<file path="src/rtl/reaction_timer_if.sv">
// Start-lights reaction timer bus.
// Timer side is master, sequence/display side is slave.
interface reaction_timer_if #(
  parameter int CNT_W = 14
);
  logic             tick;
  logic             trigger;
  logic             lights_out;
  logic             button;
  logic             busy;
  logic             result_valid;
  logic [CNT_W-1:0] result_ms;
  logic             jump_start;
  logic             no_response;
  logic [CNT_W-1:0] best_ms;

  modport master (
    input  tick, trigger, lights_out, button,
    output busy, result_valid, result_ms,
    output jump_start, no_response, best_ms
  );

  modport slave (
    output tick, trigger, lights_out, button,
    input  busy, result_valid, result_ms,
    input  jump_start, no_response, best_ms
  );
endinterface

</file>
<file path="src/rtl/reaction_timer.sv">
// Reaction timer for the start-lights sequence:
// ms from lights-out to press, jump starts, best time.
module reaction_timer #(
  parameter int CNT_W  = 14,
  parameter int MAX_MS = 9999
) (
  input  logic            clk,
  input  logic            rst_n,
  reaction_timer_if.master bus
);

  localparam logic [CNT_W-1:0] MAX = CNT_W'(MAX_MS);

  typedef enum logic [2:0] {
    IDLE,
    ARMED,
    TIMING,
    DONE,
    JUMP,
    NORESP
  } state_t;

  state_t           state;
  logic [CNT_W-1:0] count;
  logic [CNT_W-1:0] next_cnt;
  logic             btn_prev;
  logic             press;

  assign press    = bus.button & ~btn_prev;
  assign next_cnt = count + 1'b1;
  assign bus.busy = (state == ARMED) ||
                    (state == TIMING);

  always_ff @(posedge clk) begin
    if (!rst_n) begin
      state            <= IDLE;
      count            <= '0;
      btn_prev         <= 1'b1;
      bus.result_valid <= 1'b0;
      bus.result_ms    <= '0;
      bus.jump_start   <= 1'b0;
      bus.no_response  <= 1'b0;
      bus.best_ms      <= MAX;
    end else begin
      btn_prev         <= bus.button;
      bus.result_valid <= 1'b0;
      unique case (state)
        IDLE: begin
          if (bus.trigger) begin
            state <= ARMED;
            count <= '0;
          end
        end
        ARMED: begin
          // A press wins even when lights go out in the same cycle.
          if (press) begin
            state            <= JUMP;
            bus.jump_start   <= 1'b1;
            bus.result_ms    <= '0;
            bus.result_valid <= 1'b1;
          end else if (bus.lights_out) begin
            state <= TIMING;
            count <= '0;
          end
        end
        TIMING: begin
          if (press) begin
            state            <= DONE;
            bus.result_ms    <= count;
            bus.jump_start   <= 1'b0;
            bus.no_response  <= 1'b0;
            bus.result_valid <= 1'b1;
            if (count < bus.best_ms)
              bus.best_ms <= count;
          end else if (bus.tick) begin
            count <= next_cnt;
            if (next_cnt == MAX) begin
              state            <= NORESP;
              bus.result_ms    <= MAX;
              bus.no_response  <= 1'b1;
              bus.result_valid <= 1'b1;
            end
          end
        end
        DONE, JUMP, NORESP: begin
          if (bus.trigger) begin
            state           <= ARMED;
            count           <= '0;
            bus.jump_start  <= 1'b0;
            bus.no_response <= 1'b0;
          end
        end
        default: state <= IDLE;
      endcase
    end
  end

endmodule

</file>
<file path="src/flat_wrapper.sv">
// flat-port wrapper written by rule: the top's interface ports become plain ports
module reaction_timer_flat 
#(
  parameter int CNT_W  = 14,
  parameter int MAX_MS = 9999
)
  (clk, rst_n, bus_tick, bus_trigger, bus_lights_out, bus_button, bus_busy, bus_result_valid, bus_result_ms, bus_jump_start, bus_no_response, bus_best_ms);
  reaction_timer_if #(.CNT_W(CNT_W)) bus_i ();
  input  logic clk;
  input  logic rst_n;
  input wire logic [$bits(bus_i.tick)-1:0] bus_tick;
  input wire logic [$bits(bus_i.trigger)-1:0] bus_trigger;
  input wire logic [$bits(bus_i.lights_out)-1:0] bus_lights_out;
  input wire logic [$bits(bus_i.button)-1:0] bus_button;
  output wire logic [$bits(bus_i.busy)-1:0] bus_busy;
  output wire logic [$bits(bus_i.result_valid)-1:0] bus_result_valid;
  output wire logic [$bits(bus_i.result_ms)-1:0] bus_result_ms;
  output wire logic [$bits(bus_i.jump_start)-1:0] bus_jump_start;
  output wire logic [$bits(bus_i.no_response)-1:0] bus_no_response;
  output wire logic [$bits(bus_i.best_ms)-1:0] bus_best_ms;
  assign bus_i.tick = bus_tick;
  assign bus_i.trigger = bus_trigger;
  assign bus_i.lights_out = bus_lights_out;
  assign bus_i.button = bus_button;
  assign bus_busy = bus_i.busy;
  assign bus_result_valid = bus_i.result_valid;
  assign bus_result_ms = bus_i.result_ms;
  assign bus_jump_start = bus_i.jump_start;
  assign bus_no_response = bus_i.no_response;
  assign bus_best_ms = bus_i.best_ms;
  reaction_timer #(.CNT_W(CNT_W), .MAX_MS(MAX_MS)) u_core (.clk(clk), .rst_n(rst_n), .bus(bus_i));
endmodule
</file>
<file path="config.mk">
export PLATFORM = ihp-sg13g2
export DESIGN_NAME = reaction_timer_flat
export DESIGN_NICKNAME = d
export VERILOG_FILES = /design/src/rtl/reaction_timer_if.sv /design/src/rtl/reaction_timer.sv /design/src/flat_wrapper.sv
export SDC_FILE = /design/constraint.sdc
export NUM_CORES = 1
export LEC_CHECK = 0
export BUFFER_PORTS_ARGS = -buffer_cell sg13g2_buf_2
export CORE_UTILIZATION = 50
export DETAILED_ROUTE_END_ITERATION = 8
export GPL_TIMING_DRIVEN = 0
export PLACE_DENSITY_LB_ADDON = 0.08
export SETUP_SLACK_MARGIN = 0.15
export SLEW_MARGIN = 20
export SYNTH_ARGS = -nofsm -noshare
export SYNTH_HDL_FRONTEND = slang
export SYNTH_SLANG_ARGS = --single-unit
export TNS_END_PERCENT = 1
</file>
<file path="constraint.sdc">
create_clock -name clk -period 1.3 [get_ports clk]
set_clock_uncertainty 0.05 [all_clocks]
set_input_delay 0.065 -clock clk [delete_from_list [all_inputs] [get_ports clk]]
set_output_delay 0.065 -clock clk [all_outputs]
set_load 0.01 [all_outputs]
</file>
; Yosys cells after proc, flatten, opt, wreduce, memory -nomap -nowiden
; Cells that the tools add are included.
[op_classes]
add_sub_neg = 1
order_cmp = 1
eq_ne = 17
muxes = 31
bitwise = 2
n_reduce_logical = 14
[ops]
columns = op, count
row1 = 14-bit 2-to-1 mux, 9
row2 = 14-bit case mux with 3 select lines, 1
row3 = 14-bit case mux with 2 select lines, 1
row4 = 3-bit 2-to-1 mux, 6
row5 = 4-bit AND reduction, 4
row6 = 14-bit by 1-bit adder with 14-bit output (second input constant), 1
row7 = 14-bit == test (second input constant), 1
row8 = 14-bit < comparator, 1
row9 = 1-bit 2-to-1 mux, 10
row10 = 2-bit != test (second input constant), 5
row11 = 3-bit by 2-bit != test with 1-bit output (second input constant), 3
row12 = 3-bit case mux with 3 select lines, 1
row13 = 3-bit by 2-bit == test with 1-bit output (second input constant), 2
row14 = 3-bit == test (second input constant), 2
row15 = 2-bit by 1-bit != test with 1-bit output (second input constant), 3
row16 = 6-bit AND reduction, 1
row17 = 3-bit nonzero test, 2
row18 = 1-bit case mux with 2 select lines, 2
row19 = 2-bit nonzero test, 2
row20 = 4-bit OR reduction, 1
row21 = 3-bit by 1-bit == test with 1-bit output (second input constant), 1
row22 = 3-bit logical NOT, 1
row23 = 1-bit case mux with 3 select lines, 1
row24 = 3-bit AND reduction, 1
row25 = 4 further kinds, 4
[word_totals]
regBits = 49
inputBits = 6
out_inout_bits = 32
elab_cells = 74

; Logic depth before layout (Yosys ltp)
; Gate-level depths: netlist of run 1.
[logic_depth]
word_depth = 6
mapped_depth = 10
ltp_nobuf = 7

; Worst setup path before layout of run 1
; No wires, ideal clock.
[synth_path]
kind = register to register
startpoint = register u_core.count[2]
endpoint = register u_core.state[1]
setup_time_ns = 0.123
t_arrival_ns = 1.276
required_time_ns = 1.127
setup_slack_ns = -0.149
stages_incl_launch_ff = 10
path_buffers = 2
period_less_slack_ns = 1.449
cell_sequence = dfrbpq_1 -> buf_8 -> nand4_1 -> buf_4 -> nor3_2 -> mux2_2 -> o21ai_1 -> nand2_1 -> o21ai_1 -> o21ai_1
[synth_between]
elab_chain_len = 4
[synth_lines]
columns = element, line_no
row1 = "start, declared", reaction_timer.sv:24  ; logic [CNT_W-1:0] count;
row2 = "start signal, assigned", reaction_timer.sv:76  ; count <= next_cnt;
row3 = 14-bit by 1-bit adder with 14-bit output, reaction_timer.sv:30  ; assign next_cnt = count + 1'b1;
row4 = 14-bit == test, reaction_timer.sv:77  ; if (next_cnt == MAX) begin
row5 = 3-bit by 2-bit != test with 1-bit output (no source line), -
row6 = 4-bit AND reduction (no source line), -
row7 = "end signal, assigned", reaction_timer.sv:36  ; state <= IDLE;
row8 = "end signal, assigned", reaction_timer.sv:78  ; state <= NORESP;
row9 = "end signal, assigned", reaction_timer.sv:87  ; state <= ARMED;
row10 = "end, declared", reaction_timer.sv:23  ; state_t state;
; No other way between the ends.
; A chain may end at the register's enable or synchronous reset.

; Worst setup path in the final report of run 1
[layout_path]
startpoint = register u_core.count[5]
endpoint = register u_core.state[1]
; Same word-level chain as after synthesis.

==> qor.csv, run 1 <==
metric,value,unit
die-height,138,µm
layout.filler_cells,517,
clkLatencyLatePin,230,ps
critical_path_class,flop to flop,
max_slew.worst_pin.slew,258,ps
hold_class,input port to flop,
antenna_diode_count,0,
number_of_drc_violations_after_detailed_routing_iteration_0,174,
antenna_found_initial,0,
vdd_drop_max,0.00547,V
start_kind,flop,
synth-seq-area-share,45.4,%
dp.final_hpwl,8680,µm
final_critical_path_setup_slack,-260,ps
pin_count,38,
netSwitchingPower,0.000626,W
grt_max_degree,9,
detail_route.wl_per_cell,23.1,µm
numCtsBuffers,9,
post_drt_via_cell_ratio,5.79,
finalSetupViolCount,46,
netlist_area,5280,µm²
min_period,1560,ps
timing.hold.worst_path_depth,6,
yosysMostFrequentCell,dfrbpq_1,
power.combinational.fraction,15.8,%
hold_path_end,u_core.state[2]$_SDFFE_PN0P_,
grt_pass1_wl,18000,µm
sequentialPowerShare,64.8,%
tapcell.inserted,0,
root_buffer,buf_4,
routabilityCongestion,0.487,
unrepaired_setup_endpoints_after_global_routing,yes,
drt_drc_violations_left,0,
internal_power,0.00253,W
post-synth-top-area-fraction,45.4,%
outcome,"finished, violations left",
ffs_latches_synth,49,
critical_path.reg2reg.endpoint,u_core.state[1]$_SDFFE_PN0P_,
floorplan.die.width,138,µm
min_from,bus_lights_out,
power_frac_clock,19.4,%
max_cap_viol_count,0,
crit_arrival,1620,ps
leakagePower,236,nW
cts_buffer_depth,2,
gr-usage-all-layers,8.28,%
floorplan.initialDensity,52.6,%
numPortBuffers,36,
design.die.area,19000,µm²
timing.slew.headroom,89.7,%
ant_nets,0,
violations_in_the_final_reports,negative setup slack,
worstReg2RegStart,u_core.count[5]$_SDFFE_PN0P_,
finish.net_count,492,
fmax,641,MHz
register_area,2410,µm²
synthToLayoutAreaGrowth,30.9,%
clk_pin_slew_worst_paths,50,ps
synthFlopType,dfrbpq_1,
fanout_violations,0,
hold_ws,128,ps
multi_input_comb_area,2610,µm²
end_kind,flop,
reg2reg_slack,-260,ps
number_of_global_route_vias_before_repair,2788,
crit_required,1360,ps
core_area,10000,µm²
yosysWarnings,1,
post-layout-total-power,0.00316,W
avgSynthCellArea,15.1,µm²
htree_num_levels,3,
cts_tree,done,
worstRegToRegCells,11,
placementRows,26,
cell_types_with_the_highest_counts_after_synthesis,"49 x dfrbpq_1, 38 x nor2_1, 35 x a21oi_1",
synth_top_area_cell,dfrbpq_1,
drt-pass1-iter-count,4,
finalCritPeriodShare,120,%
globalRouteOverflowTotal,0,
routed-via-count,2842,
worst-path-max-fanout,8,
drive_gt1_share,20.6,%
report.final.slew_viol_count,0,
power.density,457,nW/µm²
yosys.cell_types.count,29,
ys_top_cells_by_area,"dfrbpq_1 45%, a21oi_1 6.0%, mux2_1 5.5%, nor2_1 5.2%, nand2b_1 5.0%",
drt-total-wl,11300,µm
netlist_instances,350,
hold_viol_final,0,
power_switching_share,19.8,%
clock_sinks,49,
-- per-layer routing --
layer   vias up  global-route usage, %  wire [µm]
Metal3       97                   12.8       5020
Metal1     1481                      -          -
Metal4        4                  0.195        646
Metal2     1260                   21.2       5650
Metal5        -                      0         25
-- worst max-delay path by stage --
stage	cells past startpoint	slack, ps	endpoint	start
6_report	11	-260	u_core.state[1]$_SDFFE_PN0P_	u_core.count[5]$_SDFFE_PN0P_
5_1_grt	11	-410	u_core.bus.best_ms[10]$_SDFFE_PN1P_	u_core.count[1]$_SDFFE_PN0P_
4_1_cts	11	-260	u_core.bus.best_ms[10]$_SDFFE_PN1P_	u_core.count[2]$_SDFFE_PN0P_
3_5_place_dp	12	-680	u_core.count[10]$_SDFFE_PN0P_	u_core.state[1]$_SDFFE_PN0P_
3_3_place_gp	9	-350	u_core.bus.best_ms[2]$_SDFFE_PN1P_	u_core.btn_prev$_SDFF_PN1_
2_1_floorplan	9	-110	u_core.state[1]$_SDFFE_PN0P_	u_core.count[2]$_SDFFE_PN0P_
-- stage by stage --
stage	utilization (%)	instance area (µm²)	setup slack, ps	cells	TNS [ps]
finish	68.9	6920	-260	491	-7780
global route	68.9	6920	-409	491	-13340
CTS	68.2	6850	-256	488	-7950
detailed placement	61.1	6140	-678	456	-23770
global placement	59.5	5980	-346	434	-12370
floorplan	-	5650	-109	398	-2570
-- worst max-delay path: stages (launching register included) --
cell and delay (ps):
dfrbpq_2 200, buf_8 70, buf_8 70, nand4_1 90
buf_2 120, nor3_2 110, mux2_2 230, o21ai_1 120
buf_2 130, nand2_2 90, o21ai_1 120, o21ai_1 60
-- power groups by stage --
stage          registers, W  clock network, W  logic [W]
2_1_floorplan       0.00207                 0   0.000267
3_3_place_gp        0.00207                 0   0.000351
3_5_place_dp        0.00207                 0   0.000382
4_1_cts             0.00204          0.000637   0.000490
5_1_grt             0.00204          0.000696   0.000546
6_report            0.00205          0.000612   0.000500
-- flip-flops by register name (all words and copies together) (netlist names) --
| name | cells |
|---|---|
| u_core.state | 3 |
| u_core.bus.jump_start | 1 |
| u_core.bus.best_ms | 14 |
| u_core.count | 14 |
| u_core.bus.result_ms | 14 |
| u_core.btn_prev | 1 |
| u_core.bus.no_response | 1 |
| u_core.bus.result_valid | 1 |
-- layout by cell type (no fill, tap or decap), drive strengths merged, types with 4 or more instances in the layout --
master,instances
buf,111
tiehi,49
dfrbpq,49
nor2,38
a21oi,35
nand2b,29
o21ai,28
inv,25
nand2,19
a22oi,18
mux2,17
nand3,12
nor2b,11
nand4,10
and2,9
nor3,9
a21o,6
nand3b,4
-- timing repair --
action                                 4_1_cts  5_1_grt
endpoints found under the hold margin        1        0
setup buffers                               15        3
setup endpoints to repair                   48       48
pin swaps                                   24        9
gates resized for setup                     56       11
hold buffers                                 1        0
-- cell type report --
class	count	share of cell area [%]
plain buffers	26	5.27
clock buffers	9	1.89
clock inverters	7	0.551
inverters	18	1.42
multi-input cells	256	37.8
flip-flops and latches	49	34.8
tie cells	49	5.14
repair buffers	77	13.1
-- logic make-up (layout without fill, tap and decap cells) --
group,count (synthesis),count (layout),synth area share [%]
AO/OA/AOI/OAI,90,90,16.8
XOR/XNOR,1,1,0.275
buffers and inverters,44,137,6.83
flip-flops,49,49,45.4
multiplexers,17,17,5.87
other,1,49,0.137
AND/OR/NAND/NOR,148,148,24.7
Power figures use the tool's default switching activity.
==> inputs of run 2 (changes only) <==
- CORE_UTILIZATION: 50 -> 41
==> run 2 against run 1 <==
Effect of this change:
- the run still ends with negative setup slack unresolved
- critical path depth is the same
- sequential power is essentially flat
- worst hold slack lost 1.7 ps
- sequential share of layout area shrank 0.49 points
- non-clock buffer count grew 2
- die area grew 16%
- largest cell class unchanged
- largest power group unchanged
==> qor.csv, run 2 (synthesis results as in run 1) <==
metric,value,unit
dp.final_hpwl,8790,µm
min_from,bus_lights_out,
design.die.area,22100,µm²
hold_class,input port to flop,
detail_route.wl_per_cell,24.1,µm
routed-via-count,2805,
fmax,645,MHz
pin_count,38,
report.final.slew_viol_count,0,
drt_drc_violations_left,0,
worstReg2RegStart,u_core.count[0]$_SDFFE_PN0P_,
finalSetupViolCount,45,
crit_required,1370,ps
antenna_diode_count,0,
numCtsBuffers,9,
gr-usage-all-layers,7.52,%
htree_num_levels,3,
routed-wl-metal3,5240,µm
synthToLayoutAreaGrowth,33.3,%
timing.slew.headroom,90.2,%
dp_slack,-693,ps
max_cap_viol_count,0,
multi_input_comb_area,2610,µm²
leakagePower,371,nW
critical_path_class,flop to flop,
final_critical_path_setup_slack,-251,ps
drive_gt1_share,22.1,%
unrepaired_setup_endpoints_after_global_routing,yes,
placementRows,29,
place_inst,456,
grt_max_degree,9,
layout.filler_cells,719,
finish.utilization,57.0,%
ant_nets,0,
most_common_cell_after_layout_fill_and_taps_aside,tiehi,
cts_buffer_depth,2,
drt-pass1-iter-count,4,
floorplan.die.width,149,µm
globalRouteOverflowTotal,0,
finish.net_count,494,
cell_by_cell_trace_of_the_critical_path,buf_8 > buf_16 > nand4_1 > buf_4 > nor3_2 > mux2_2 > o21ai_1 > buf_2 > nand2_2 > o21ai_1 > o21ai_1,
finalCritPeriodShare,119,%
length_of_routed_wiring_on_metal2,6250,µm
grt_pass1_wl,18600,µm
critPathTopFamily,buffers and inverters,
min_period,1550,ps
final_cell_mix,"49 x tiehi, 45 x buf_2, 40 x dfrbpq_1, 35 x nor2_1",
number_of_drc_violations_after_detailed_routing_iteration_0,169,
start_kind,flop,
worst-path-max-fanout,8,
core_area,12400,µm²
numPortBuffers,36,
routabilityCongestion,0.473,
max_slew.worst_pin.slew,246,ps
top_layer,Metal4,
antenna_found_initial,0,
end_kind,flop,
tapcell.inserted,0,
metal4RoutedLength,368,µm
outcome,"finished, violations left",
cts_tree,done,
final-instance-count-excl-fill,493,
clkLatencyLatePin,230,ps
hold_ws,127,ps
fanout_violations,0,
die-height,149,µm
power.density,459,nW/µm²
number_of_global_route_vias_before_repair,2840,
floorplan.initialDensity,42.7,%
post_drt_via_cell_ratio,5.69,
worst_path_largest_cell_delay,230,ps
hold_viol_final,0,
crit_arrival,1620,ps
critical_path.n_buffers_inverters,4,
final.setup.tns,-8010,ps
clk_pin_slew_worst_paths,50,ps
drt-total-wl,11900,µm
vdd_drop_max,0.00359,V
critical-path-slowest-cell,mux2_2,
reg_top3,"u_core.bus.best_ms x14, u_core.bus.result_ms x14, u_core.count x14",
clock_sinks,49,
cp-startpoint,u_core.count[0]$_SDFFE_PN0P_,
root_buffer,buf_4,
cpMostUsedCell,o21ai_1,
register_area,2420,µm²
violations_in_the_final_reports,negative setup slack,
==> run 2: cell types whose count changed in the layout (fill, tap and decap cells not counted), sizes merged <==
cell / delta
buf: +2
==> run 2: path summary, 6_finish.rpt <==
| check | cells after the start | slack, ps | endpoint |
|---|---|---|---|
| setup / recovery | 11 | -250 | u_core.state[1]$_SDFFE_PN0P_ |
| hold / removal | 6 | 130 | u_core.state[2]$_SDFFE_PN0P_ |
| setup reg to reg | 11 | -250 | u_core.state[1]$_SDFFE_PN0P_ |
| hold reg to reg | 2 | 280 | u_core.bus.result_ms[4]$_SDFFE_PN0P_ |
==> run 2: final cells by class <==
type	instances	area share (%)
sequential	49	34.3
inverter	18	1.39
buffer	26	5.62
multi-input combinational	256	37.1
tie	49	5.05
clock buffer	9	1.85
clock inverter	7	0.541
timing repair buffer	79	14.2
==> run 2: through the flow <==
| step | cell area, µm² | power (W) |
|---|---|---|
| global placement | 5980 | 0.00243 |
| floorplan | 5650 | 0.00234 |
| CTS | 6870 | 0.00320 |
| finish | 7040 | 0.00323 |
| detailed placement | 6140 | 0.00246 |
| global route | 7040 | 0.00337 |
==> run 2: power by group <==
group	internal (W)	switching, W
Sequential	0.00204	0.0000140
Clock	0.000272	0.000353
Combinational	0.000264	0.000289
Total	0.00257	0.000655
==> run 2: timing repair <==
item / CTS / global route
resized for setup: 56 / 26
hold endpoints to repair: 1 / 0
hold buffers: 1 / 0
setup buffers: 18 / 2
setup endpoints to repair: 48 / 48
pin swaps: 28 / 10
==> run 2: per-layer routing <==
layer   up-vias  GRT usage (%)
Metal1     1489              -
Metal2     1255           19.0
Metal3       61           11.9
Metal4        0              0
Metal5        -              0
==> run 2: tightest hold or removal path, cell delays in order <==
cell,delay [ps]
buf_2,70
nand3_1,70
nand3_1,60
o21ai_1,50
nand3_1,40
a21oi_1,30
==> inputs of run 3 (changes only) <==
--- a/config.mk
+++ b/config.mk
@@ -7,5 +7,5 @@
 export LEC_CHECK = 0
-export BUFFER_PORTS_ARGS = -buffer_cell sg13g2_buf_2
 export CORE_UTILIZATION = 41
 export DETAILED_ROUTE_END_ITERATION = 8
+export DONT_BUFFER_PORTS = 1
 export GPL_TIMING_DRIVEN = 0
==> constraint.sdc (replaced) <==
create_clock -name clk -period 1.3 [get_ports clk]
set_clock_uncertainty 0.05 [all_clocks]
set_input_delay 0.26 -clock clk [delete_from_list [all_inputs] [get_ports clk]]
set_output_delay 0.26 -clock clk [all_outputs]
set_load 0.01 [all_outputs]
==> run 3 against run 2 <==
Effect of this change:
- the flow still finishes with violations (negative setup slack)
- setup slack worse by 1.0 ps
- combinational power fell by 9.9%
- sequential share of layout area rose by 1.8 points
- power fell by 1.8%
- wire length down 2.2%
- largest cell class unchanged
==> qor.csv, run 3 (synthesis results as in run 1) <==
metric,value,unit
worstRegToRegCells,10,
finalCritPeriodShare,119,%
worst-path-max-fanout,8,
finish.net_count,459,
htree_num_levels,3,
crit_required,1380,ps
floorplan.die.width,149,µm
critPathTopFamily,simple AND/OR/NAND/NOR gates,
most_common_cell_after_layout_fill_and_taps_aside,tiehi,
number_of_drc_violations_after_detailed_routing_iteration_0,138,
grt_max_degree,9,
timing.slew.headroom,89.2,%
drive_gt1_share,15.7,%
max_slew.worst_pin.slew,272,ps
finish.utilization,54.0,%
antenna_found_initial,0,
antenna_diode_count,0,
drt_drc_violations_left,0,
critical_path.reg2reg.endpoint,u_core.state[1]$_SDFFE_PN0P_,
routed-wl-metal3,5210,µm
root_buffer,buf_4,
max_cap_viol_count,0,
leakagePower,389,nW
number_of_global_route_vias_before_repair,2715,
layout.filler_cells,726,
unrepaired_setup_endpoints_after_global_routing,yes,
final.setup.tns,-7770,ps
worstReg2RegStart,u_core.count[5]$_SDFFE_PN0P_,
end_kind,flop,
critical_path_class,flop to flop,
crit_arrival,1630,ps
numCtsBuffers,9,
reg2reg_slack,-250,ps
worst_path_largest_cell_delay,240,ps
design.die.area,22100,µm²
metal4RoutedLength,372,µm
length_of_routed_wiring_on_metal2,6010,µm
hold_path_end,u_core.btn_prev$_SDFF_PN1_,
finalSetupViolCount,46,
post_cts_hold_buffer_count,0,
routed-via-count,2659,
vdd_drop_max,0.00602,V
grt_pass1_wl,18200,µm
numPortBuffers,0,
register_area,2410,µm²
die-height,149,µm
tapcell.inserted,0,
clkLatencyLatePin,250,ps
critical-path-slowest-cell,mux2_2,
power.density,475,nW/µm²
core_area,12400,µm²
min_from,bus_button,
ant_nets,0,
cts_tree,done,
pin_count,38,
cpMostUsedCell,o21ai_1,
detail_route.wl_per_cell,25.3,µm
drt-pass1-iter-count,4,
synthToLayoutAreaGrowth,26.3,%
min_period,1550,ps
cts_buffer_depth,2,
routabilityCongestion,0.484,
fanout_violations,0,
outcome,"finished, violations left",
report.final.slew_viol_count,0,
start_kind,flop,
hold_viol_final,0,
final_critical_path_setup_slack,-252,ps
final_cell_mix,"49 x tiehi, 42 x dfrbpq_1, 35 x nor2_1, 34 x buf_1, 32 x a21oi_1",
post_drt_via_cell_ratio,5.81,
floorplan.initialDensity,42.7,%
clk_pin_slew_worst_paths,50,ps
cell_by_cell_trace_of_the_critical_path,buf_8 > buf_8 > nand4_1 > nor3_2 > mux2_2 > o21ai_1 > buf_2 > nand2_2 > o21ai_1 > o21ai_1,
timing.hold.worst_path_depth,1,
dp.final_hpwl,8770,µm
placementRows,29,
fmax,644,MHz
hold_ws,61.7,ps
reg_top3,"u_core.bus.best_ms x14, u_core.bus.result_ms x14, u_core.count x14",
globalRouteOverflowTotal,0,
drt-total-wl,11600,µm
clock_sinks,49,
violations_in_the_final_reports,negative setup slack,
hold_class,input port to flop,
critical_path.n_buffers_inverters,3,
multi_input_comb_area,2620,µm²
gr-usage-all-layers,7.49,%
run 3: cell count changes in the layout (fill, tap and decap cells not counted), sizes merged:
cell         delta
dlygate4sd3     -1
buf            -34
run 3: how the worst max path moves through the flow:
stage          slack [ps]  depth (start not counted)                         start                            endpoint
2_1_floorplan        -110                          9  u_core.count[2]$_SDFFE_PN0P_        u_core.state[1]$_SDFFE_PN0P_
3_3_place_gp         -350                          9                    bus_button  u_core.bus.best_ms[2]$_SDFFE_PN1P_
3_5_place_dp         -710                         12  u_core.state[1]$_SDFFE_PN0P_       u_core.count[13]$_SDFFE_PN0P_
4_1_cts              -250                         11  u_core.count[2]$_SDFFE_PN0P_  u_core.bus.best_ms[3]$_SDFFE_PN1P_
5_1_grt              -360                         11  u_core.count[2]$_SDFFE_PN0P_        u_core.state[1]$_SDFFE_PN0P_
6_report             -250                         10  u_core.count[5]$_SDFFE_PN0P_        u_core.state[1]$_SDFFE_PN0P_
run 3: layout make-up:
| class | instances | share of cell area, % |
|---|---|---|
| plain buffers | 26 | 5.76 |
| inverters | 18 | 1.47 |
| multi-input cells | 256 | 39.2 |
| clock inverters | 7 | 0.571 |
| repair buffers | 44 | 9.54 |
| clock buffers | 9 | 1.96 |
| flip-flops and latches | 49 | 36.2 |
| tie cells | 49 | 5.33 |
run 3: metal layers:
layer   GRT usage (%)  part of all wire [%]
Metal5              0                     0
Metal4              0                   3.2
Metal3           12.3                    45
Metal2           18.3                    52
run 3: power breakdown:
group	internal [W]	total, W	switching (W)
clock network	0.000271	0.000622	0.000350
logic	0.000229	0.000498	0.000268
registers	0.00204	0.00205	0.0000156
total	0.00254	0.00317	0.000634
run 3: repair_timing:
item	in CTS	in global routing
pin swaps	17	28
gates resized for setup	53	24
setup buffers	20	2
endpoints found under the hold margin	0	0
setup endpoints to repair	48	49
gates cloned	0	0
run 3: per-stage QoR:
stage	instances	setup WS, ps	area [µm²]	total power [W]
floorplan	398	-109	5660	0.00234
global placement	398	-351	5660	0.00241
detailed placement	420	-714	5820	0.00244
CTS	456	-249	6470	0.00313
global route	458	-358	6670	0.00330
finish	458	-252	6670	0.00317
